$ cat config.mk
export PLATFORM = asap7
export DESIGN_NAME = pipe_stage_skid
export DESIGN_NICKNAME = d
export VERILOG_FILES = /design/src/rtl/pipe_stage_skid.sv
export SDC_FILE = /design/constraint.sdc
export NUM_CORES = 1
export LEC_CHECK = 0
export ABC_AREA = 1
export BUFFER_PORTS_ARGS = -buffer_cell BUFx3_ASAP7_75t_R
export CORE_UTILIZATION = 30
export CORNER = BC
export CTS_CLUSTER_DIAMETER = 15
export DETAILED_ROUTE_END_ITERATION = 12
export PLACE_DENSITY = 0.52
export SYNTH_ARGS = -nofsm -noshare
export SYNTH_HDL_FRONTEND = slang
export SYNTH_SLANG_ARGS = --single-unit
$ cat constraint.sdc
# times in ps, capacitances in fF
create_clock -name clk -period 170 [get_ports clk]
set_input_delay 17 -clock clk [delete_from_list [all_inputs] [get_ports clk]]
set_output_delay 17 -clock clk [all_outputs]
set_load 1 [all_outputs]
$ cat src/rtl/pipe_stage_skid.sv
// Two-entry (main + skid) valid/ready pipeline register.
// Registered upstream ready, flush with clear mask, stall counter.
module pipe_stage_skid #(
  parameter int                   PAYLOAD_W = 32,
  parameter logic [PAYLOAD_W-1:0] CLR_MASK  = {PAYLOAD_W{1'b1}},
  parameter int                   CNT_W     = 16
) (
  input  logic                 clk,
  input  logic                 rst,
  input  logic                 flush,
  input  logic                 in_valid,
  output logic                 in_ready,
  input  logic [PAYLOAD_W-1:0] in_data,
  output logic                 out_valid,
  input  logic                 out_ready,
  output logic [PAYLOAD_W-1:0] out_data,
  input  logic                 cnt_clr,
  output logic [CNT_W-1:0]     stall_cnt
);

  // bit0 = main entry valid, bit1 = skid entry valid
  typedef enum logic [1:0] {
    EMPTY = 2'b00,
    ONE   = 2'b01,
    FULL  = 2'b11
  } state_e;

  state_e               state_q;
  logic [PAYLOAD_W-1:0] m_data_q;
  logic [PAYLOAD_W-1:0] s_data_q;
  logic [CNT_W-1:0]     cnt_q;
  logic [CNT_W-1:0]     cnt_d;

  logic m_valid;
  logic s_valid;
  logic in_fire;
  logic out_fire;
  logic stall;

  assign m_valid  = state_q[0];
  assign s_valid  = state_q[1];
  assign in_ready = ~s_valid;
  assign in_fire  = in_valid & in_ready;
  assign out_fire = m_valid & out_ready;
  assign stall    = m_valid & ~out_ready;

  assign out_valid = m_valid;
  assign out_data  = m_data_q;
  assign stall_cnt = cnt_q;

  // Occupancy FSM and payload storage; data only loads on in_fire
  always_ff @(posedge clk) begin
    if (rst) begin
      state_q  <= EMPTY;
      m_data_q <= '0;
      s_data_q <= '0;
    end else if (flush) begin
      state_q  <= EMPTY;
      m_data_q <= m_data_q & ~CLR_MASK;
      s_data_q <= s_data_q & ~CLR_MASK;
    end else begin
      case (state_q)
        EMPTY: begin
          if (in_fire) begin
            state_q  <= ONE;
            m_data_q <= in_data;
          end
        end
        ONE: begin
          if (in_fire && out_fire) begin
            m_data_q <= in_data;
          end else if (in_fire) begin
            state_q  <= FULL;
            s_data_q <= in_data;
          end else if (out_fire) begin
            state_q <= EMPTY;
          end
        end
        FULL: begin
          if (out_fire) begin
            state_q  <= ONE;
            m_data_q <= s_data_q;
          end
        end
        default: state_q <= EMPTY;
      endcase
    end
  end

  // Saturating backpressure counter; clear wins over increment
  always_comb begin
    cnt_d = cnt_q;
    if (cnt_clr)
      cnt_d = '0;
    else if (stall && !(&cnt_q))
      cnt_d = cnt_q + 1'b1;
  end

  // Counter register; flush leaves it alone
  always_ff @(posedge clk) begin
    if (rst)
      cnt_q <= '0;
    else
      cnt_q <= cnt_d;
  end

endmodule

==> flow_summary.toml, run 1 <==
[layout]
layout_commonest_cell = "BUFx3"
layout_common_cells = "BUFx3, NAND2x1, DFFHQNx1, BUFx2, OA211x2"
final_cells = 760
fillers = 1009
nNetsFinal = 690
num_antenna_cells = 0
final_util_pct = 39.9
synthToLayoutAreaGrowth_pct = 31.4
drive_gt1_share_pct = 47.4

[hold_path]
hp-class = "in2reg"
hold_start = "in_data[25]"

[grt]
grt_pass1_wl_um = 2000
grt_start_max_net_pins = 67
overflow = 0
grtUsageTotal_pct = 5.90
grt_pass1_vias = 4389

[yosys]
synthAdderAreaFrac_pct = 0
ys_seq_area_share_pct = 39.9
synth_xor_area_share_pct = 0
syn_area_um2 = 60.0
yosys.area_share.simple_pct = 26.2
ys_ff_latch = 82
syn_area_per_cell_um2 = 0.127
yosysWarnings = 1
synth_comb_area_leader = "simple AND/OR/NAND/NOR gates"
yosys.cell_types.count = 26
synth_cells = 472
synth_compound_area_share_pct = 23.8
synth_nets = 510

[worst_setup_path]
rr_worst_depth = 6
endpoint = "s_data_q[29]$_SDFFE_PP0P_"
crit_path_start_kind = "register"
startpoint = "state_q[0]$_SDFFE_PP0P_"
arrival_ps = 205
path_max_fanout = 23
critPathCaptureType = "register"
cp.required_ps = 210
reg2reg_to = "s_data_q[29]$_SDFFE_PP0P_"
rr_startpoint = "state_q[0]$_SDFFE_PP0P_"
worst-r2r-setup-slack_ps = 5
critPathKind = "reg2reg"

[clock_network]
cts-root-buf = "BUFx4"
cts_buffers = 9
clock_latency_ps = 48
cts_max_level = 3
cts.sinks = 82
clk_pin_slew_ps = 20
cts_tree = "built"
clockBufferDepth = 2

[sta]
setup_viol = 0
clock.fmax_ghz = 6.05
setup_ws_ps = 4.83
period_needed_ps = 165
worstMarginPinSlew_ps = 71.9
slew_violations = 0
fin_setup_tns_ps = 0
slew_headroom_pct = 77.5
rsz0062_at_grt = "true"
post-route-period-util_pct = 97.2
hold_viol = 0
fin_skew_ps = 2.96

[power_and_ir_drop]
finalPower_mw = 1.44
peakVddDrop_mv = 4.46
p_per_area_mw_per_mm2 = 18300
leakage_nw = 51.8

[route]
vias_per_cell = 5.84
drc_errors = 0
ant_nets = 0
first_pass_iters = 3
avgRoutedWirePerCell_um = 1.60
vias = 4442
drt-initial-drc-count = 77
wl_um = 1210

[place]
port_buffers = 87
hpwl_um = 842
place_congestion = 0.528
place_ws_ps = -4.74
placed_cells = 671

[floorplanning]
die_x_um = 16.1
boundaryPins = 88
die_area_um2 = 261
initial_core_util_pct = 30.3
core_um2 = 198
die_y_um = 16.1
rows = 52

[status]
outcome = "complete, no violations"

[run]
maxCapViolCount = 0
[timing repair]
item                                   in CTS  in global routing
setup buffers                               1                  4
setup endpoints to repair                   6                 38
endpoints found under the hold margin      68                  0
pin swaps                                   0                  6
hold buffers                               69                  0
resized for setup                           2                  7
[kinds of logic (layout without fill, tap and decap cells)]
| kind of cell | after synthesis | in the layout |
|---|---|---|
| and+or+nand+nor | 171 | 171 |
| AOI/OAI and AO/OA | 132 | 132 |
| buffers and inverters | 87 | 271 |
| DFF | 82 | 82 |
[metrics by stage]
step	area (µm²)	hold slack, ps
2_1_floorplan	60.1	27.7
3_3_place_gp	71.2	39.5
3_5_place_dp	71.2	39.6
4_1_cts	78.2	7.88
5_1_grt	78.9	7.47
6_report	78.9	10.6
[metal layers]
layer | up-vias | wire (µm) | share of wire [%] | track usage, %
M2 | 2300 | 533 | 44 | 13.4
M4 | 61 | 70 | 5.8 | 1.82
M7 | - | 0 | 0 | 0
M6 | 0 | 0 | 0 | 0
M3 | 186 | 555 | 46 | 11.2
M5 | 0 | 53 | 4.4 | 2.55
M1 | 1895 | - | - | -
[cells in the mapped netlist, drive strengths merged]
master	n	share of area (%)
AOI21	18	3.5
AOI211	1	0.29
BUF	29	5.5
NOR3	3	0.80
OA211	65	13
AND2	5	0.73
INV	58	4.5
OA21	5	0.85
DFFHQN	82	40
NAND3	1	0.27
NAND2	94	14
AO21	37	5.4
OR2	1	0.15
NOR2	65	10
OAI21	6	1.2
AND3	2	0.32
[flip-flops by register name (all words and copies together) (netlist names)]
signal / count
out_data: 32
s_data_q: 32
stall_cnt: 16
state_q: 2
[worst min path at each step]
stage                                            to  slack (ps)  cells past startpoint
after global routing      s_data_q[25]$_SDFFE_PP0P_           7                      4
final                     s_data_q[25]$_SDFFE_PP0P_          11                      4
after detailed placement  s_data_q[23]$_SDFFE_PP0P_          40                      2
after floorplan             state_q[1]$_SDFFE_PP0P_          28                      1
after global placement    s_data_q[11]$_SDFFE_PP0P_          40                      2
after CTS                 stall_cnt[1]$_SDFFE_PP0P_           8                      4
[final cells by class]
cell class	count	area, µm²	share of cell area, %
timing repair buffer	198	17.1	21.7
multi-input combinational	303	30.3	38.4
clock inverter	3	0.248	0.314
sequential	82	23.9	30.4
clock buffer	12	1.50	1.90
tap	104	3.03	3.85
inverter	58	2.74	3.48
[critical path: stages, from the launching register on]
cell,delay [ps]
DFFHQNx1,49
NOR2x2,15
INVx5,7
OR2x2,23
BUFx6f,21
NAND2x1,13
OA211x2,20
[power breakdown]
group / switching, mW / internal, mW / total [mW]
Sequential: 0.0124 / 0.743 / 0.756
Clock: 0.262 / 0.231 / 0.493
Combinational: 0.0810 / 0.113 / 0.194
Power figures use the tool's default switching activity.
==> run 2: changes to the inputs <==
--- a/config.mk
+++ b/config.mk
@@ -9,9 +9,9 @@
 export BUFFER_PORTS_ARGS = -buffer_cell BUFx3_ASAP7_75t_R
 export CORE_UTILIZATION = 30
 export CORNER = BC
-export CTS_CLUSTER_DIAMETER = 15
 export DETAILED_ROUTE_END_ITERATION = 12
 export PLACE_DENSITY = 0.52
+export SETUP_SLACK_MARGIN = 10.0
 export SYNTH_ARGS = -nofsm -noshare
 export SYNTH_HDL_FRONTEND = slang
 export SYNTH_SLANG_ARGS = --single-unit
==> run 2 against run 1 <==
Effect of this change: setup slack worse by 0.85 ps; die area stayed put; clock skew is 0.52 ps higher; clock power is 10% higher; sequential share of layout area is 1.8 points lower; combinational power is 11% higher; core utilization is 2.5 points higher; sequential power hardly changed; global-route usage is 0.16 points higher; design area is 6.2% higher; total power is 5.1% higher; flip-flop and latch count stayed put; largest cell class unchanged.
==> flow_summary.toml, run 2 (synthesized netlist as in run 1, its figures left out) <==
[power_and_ir_drop]
p_sw_share_pct = 25.0
intPower_mw = 1.14
peakVddDrop_mv = 5.11
p_comb_share_pct = 14.3
sequentialPowerShare_pct = 49.8
p_per_area_mw_per_mm2 = 18100
p_clk_share_pct = 35.9
leakage_nw = 58.1
power.switching_uw = 379

[route]
routed.top_layer = "M5"
drc_errors = 0
first_pass_iters = 3
wl_um = 1290
vias = 4648
route.m4.wl_um = 85
drt-initial-drc-count = 83
ant_nets = 0
avgRoutedWirePerCell_um = 1.65
vias_per_cell = 5.96
wl_m3_um = 614
m2Wirelength_um = 528

[clock_network]
cts_tree = "built"
cts_buffers = 9
clk_pin_slew_ps = 20
cts_max_level = 3
clock_latency_ps = 49
cts.sinks = 82
cts-root-buf = "BUFx4"
clockBufferDepth = 2

[layout]
fillers = 1015
layout_commonest_cell = "BUFx3"
final_util_pct = 42.3
num_antenna_cells = 0
nNetsFinal = 709
layout_common_cells = "BUFx3, DFFHQNx1, BUFx2, OA211x2, NAND2x1"
synthToLayoutAreaGrowth_pct = 39.6
drive_gt1_share_pct = 53.8

[floorplanning]
core_um2 = 198
initial_core_util_pct = 30.3
die_x_um = 16.1
die_area_um2 = 261
die_y_um = 16.1
rows = 52
boundaryPins = 88

[worst_setup_path]
rr_worst_depth = 7
crit_path_start_kind = "register"
path_max_fanout = 7
arrival_ps = 207
cp.required_ps = 211
critPathKind = "reg2reg"
critPathCaptureType = "register"

[sta]
period_needed_ps = 166
slew_violations = 0
hold_viol = 0
rsz0062_at_grt = "true"
setup_ws_ps = 3.98
post-route-period-util_pct = 97.7
setup_viol = 0
slew_headroom_pct = 61.5
worstMarginPinSlew_ps = 123
fin_skew_ps = 3.48
clock.fmax_ghz = 6.02

[run]
maxCapViolCount = 0

[grt]
grt_start_max_net_pins = 67
grt_pass1_wl_um = 2070
grtUsageTotal_pct = 6.06
overflow = 0
grt_pass1_vias = 4534

[place]
port_buffers = 87
hpwl_um = 857
place_ws_ps = -5.40
place_congestion = 0.531

[status]
outcome = "complete, no violations"

[hold_path]
hp-class = "in2reg"
hold_depth = 4
## run 2: changes by cell type in the layout (fill, tap and decap cells not counted), moves of 3 or more
| cell | change |
|---|---|
| BUFx3 | +3 |
| BUFx6f | +10 |
| INVx3 | +3 |
| NAND2x1 | -27 |
| NAND2x2 | +28 |
## run 2: metrics by stage
step	TNS, ps	power [mW]	instance area (µm²)	hold slack, ps	instances
3_5_place_dp	-115	0.944	71.3	39.4	668
4_1_cts	0	1.52	80.7	8.10	768
2_1_floorplan	0	0.885	60.5	27.7	472
3_3_place_gp	-33.3	0.943	71.3	39.4	668
6_report	0	1.52	83.7	9.63	780
5_1_grt	-12.3	1.56	83.7	7.13	780
## run 2: critical path, cell delays in order (launching register included)
cell and delay [ps]:
DFFHQNx1 42, BUFx3 19, NOR2x2 11, INVx5 8
OR2x6 26, BUFx12f 18, NAND2x2 11, OA211x2 20
## run 2: area by class of cell
type	instances	area, µm²	area share, %
timing repair buffer	216	19.6	23.4
inverter	58	2.81	3.36
sequential	82	24.0	28.6
clock inverter	4	0.365	0.435
tap	104	3.03	3.62
multi-input combinational	304	32.3	38.6
clock buffer	12	1.66	1.98
## run 2: repair_timing
item	CTS	global route
endpoints found under the setup margin	45	79
gates cloned	5	4
gates resized for setup	25	39
hold endpoints to repair	63	0
hold buffers	69	0
pin swaps	10	38
setup buffers	10	8
## run 2: worst paths after layout
kind | start | to | slack [ps]
worst max-delay path | state_q[0]$_SDFFE_PP0P_ | s_data_q[23]$_SDFFE_PP0P_ | 4
worst min-delay path | cnt_clr | stall_cnt[1]$_SDFFE_PP0P_ | 10
worst max register to register | state_q[0]$_SDFFE_PP0P_ | s_data_q[23]$_SDFFE_PP0P_ | 4
worst min register to register | stall_cnt[15]$_SDFFE_PP0P_ | stall_cnt[15]$_SDFFE_PP0P_ | 50
## run 2: power groups by stage
stage,Clock (mW),Combinational (mW),Sequential (mW)
final,0.544,0.216,0.756
after global routing,0.574,0.227,0.757
after CTS,0.554,0.208,0.755
after detailed placement,0,0.160,0.784
after global placement,0,0.159,0.784
after floorplan,0,0.102,0.783
## run 2: routing by layer
| metal | up-vias | track usage, % |
|---|---|---|
| M7 | - | 0 |
| M6 | 0 | 0 |
| M5 | 0 | 2.54 |
| M4 | 67 | 1.91 |
| M3 | 186 | 11.8 |
| M2 | 2460 | 13.3 |
| M1 | 1935 | - |
==> run 3: changes to the inputs <==
--- a/config.mk
+++ b/config.mk
@@ -5,7 +5,6 @@
 export SDC_FILE = /design/constraint.sdc
 export NUM_CORES = 1
 export LEC_CHECK = 0
-export ABC_AREA = 1
 export BUFFER_PORTS_ARGS = -buffer_cell BUFx3_ASAP7_75t_R
 export CORE_UTILIZATION = 30
 export CORNER = BC
==> run 3 against run 2 <==
Effect of this change: the flow now finishes with violations (negative setup slack); register-to-register slack got worse by 10 ps; design area rose by 1.0%; clock skew fell by 0.19 ps; sequential share of layout area fell by 0.34 points; combinational power rose by 8%; critical path type unchanged; highest routed layer unchanged.
==> flow_summary.toml, run 3 <==
[layout]
drive_gt1_share_pct = 64.3
synthToLayoutAreaGrowth_pct = 56.7
nNetsFinal = 671
num_antenna_cells = 0
layout_commonest_cell = "BUFx3"
final_cells = 736
layout_common_cells = "BUFx3, DFFHQNx1, OA211x2, BUFx2, NAND2x2"
final_area_um2 = 84.6

[yosys]
synth_top_area_cell = "DFFHQNx1"
syn_area_per_cell_um2 = 0.127
async_flop_share_pct = 0
yosys.cell_types.count = 24
synth_common_cells = "DFFHQNx1, NAND2x1, OA211x2"
synth_area_leaders = "DFFHQNx1, OA211x2, NAND2x1"
synth_most_common_cell = "DFFHQNx1"
syn_area_um2 = 54.0
yosysWarnings = 1
yosysTopAreaCellShare_pct = 44.3
ys_seq_area_share_pct = 44.3
ys_ff_latch = 82
synth_cells = 425
synth_nets = 463
synth_ff_type = "DFFHQNx1"

[worst_setup_path]
cp.required_ps = 210
critPathKind = "reg2reg"
critPathCaptureType = "register"
path_max_fanout = 4
crit_path_start_kind = "register"
arrival_ps = 216

[floorplanning]
die_area_um2 = 238
die_x_um = 15.4
die_y_um = 15.4
core_um2 = 176
boundaryPins = 88
rows = 49
initial_core_util_pct = 30.6

[sta]
slew_headroom_pct = 72.8
fin_setup_tns_ps = -66.5
post-route-period-util_pct = 104
clock.fmax_ghz = 5.68
slew_violations = 0
rsz0062_at_grt = "true"
fin_skew_ps = 3.29
period_needed_ps = 176
setup_viol = 19
hold_viol = 0
setup_ws_ps = -6.20
worstMarginPinSlew_ps = 87.1

[clock_network]
clk_pin_slew_ps = 20
cts-root-buf = "BUFx4"
cts.sinks = 82
cts_buffers = 9
cts_max_level = 3
clockBufferDepth = 2
cts_tree = "built"
clock_latency_ps = 48

[route]
route.m4.wl_um = 65
vias_per_cell = 5.86
wl_m3_um = 596
m2Wirelength_um = 523
vias = 4316
drt-initial-drc-count = 103
wl_um = 1240
first_pass_iters = 3
drc_errors = 0
ant_nets = 0
avgRoutedWirePerCell_um = 1.69

[place]
place_congestion = 0.515
port_buffers = 87
hpwl_um = 770
place_ws_ps = -11.8
place_area_um2 = 70.8
placed_cells = 627

[grt]
grtUsageTotal_pct = 6.23
overflow = 0
grt_pass1_wl_um = 1940
grt_start_max_net_pins = 67
grt_pass1_vias = 4372

[run]
maxCapViolCount = 0

[power_and_ir_drop]
leakage_nw = 65.1
p_per_area_mw_per_mm2 = 19700
peakVddDrop_mv = 5.60

[hold_path]
hp-class = "in2reg"

[status]
violations = "negative setup slack"
outcome = "complete, but fails checks"
[run 3: cell types whose count changed in the layout (fill, tap and decap cells not counted), sizes merged, moves of 7 or more]
cell   change
AND3       +7
AOI21     -16
BUF       +14
INV       -10
NAND2     -24
NOR2      -28
OR3       +13
[run 3: what timing repair did]
item	4_1_cts	5_1_grt
cloned	3	10
hold endpoints to repair	63	0
setup buffers	9	8
resized for setup	34	31
hold buffers	66	0
pin swaps	57	43
setup endpoints to repair	78	80
[run 3: critical path, cell delays in order (launching register included)]
cell and delay (ps):
DFFHQNx1 40, OR4x2 35, OR3x2 29, OR3x1 26
XNOR2x2 22, AND2x2 14
[run 3: kinds of logic after synthesis]
family,synth area share [%]
compound gates,22.4
xor+xnor,0.918
buf+inv,8.42
flops,44.3
simple gates,24.0
[run 3: area by class of cell]
type | count | area [µm²]
clock buffer | 16 | 2.61
fill | 920 | 91.9
inverter | 52 | 2.32
multi-input combinational | 262 | 30.2
sequential | 82 | 23.9
tap | 98 | 2.86
timing repair buffer | 226 | 22.7
[run 3: per-stage QoR]
step	hold WS, ps	power, mW	util [%]
after floorplan	27.7	0.904	-
after global placement	39.4	0.968	40.1
after detailed placement	39.5	0.969	40.1
after CTS	1.46	1.67	46.5
after global routing	3.51	1.70	47.9
final	4.71	1.66	47.9
[run 3: per-layer routing]
metal  share of wire [%]  global-route usage, %
M2                    42                   13.3
M3                    48                   12.3
M4                   5.2                   1.99
M5                   4.6                   2.88
M6                     0                      0
M7                     0                      0
[run 3: worst paths after layout]
check | start | slack (ps) | depth (start not counted) | to
setup / recovery | stall_cnt[3]$_SDFFE_PP0P_ | -6 | 5 | stall_cnt[13]$_SDFFE_PP0P_
hold / removal | out_ready | 5 | 4 | state_q[0]$_SDFFE_PP0P_
setup reg to reg | stall_cnt[3]$_SDFFE_PP0P_ | -6 | 5 | stall_cnt[13]$_SDFFE_PP0P_
hold reg to reg | stall_cnt[15]$_SDFFE_PP0P_ | 47 | 2 | stall_cnt[15]$_SDFFE_PP0P_
[run 3: report_power, final]
group	internal (mW)	leakage, nW	switching (mW)
combinational	0.142	49.3	0.0915
sequential	0.743	13.5	0.0177
clock	0.403	2.32	0.265
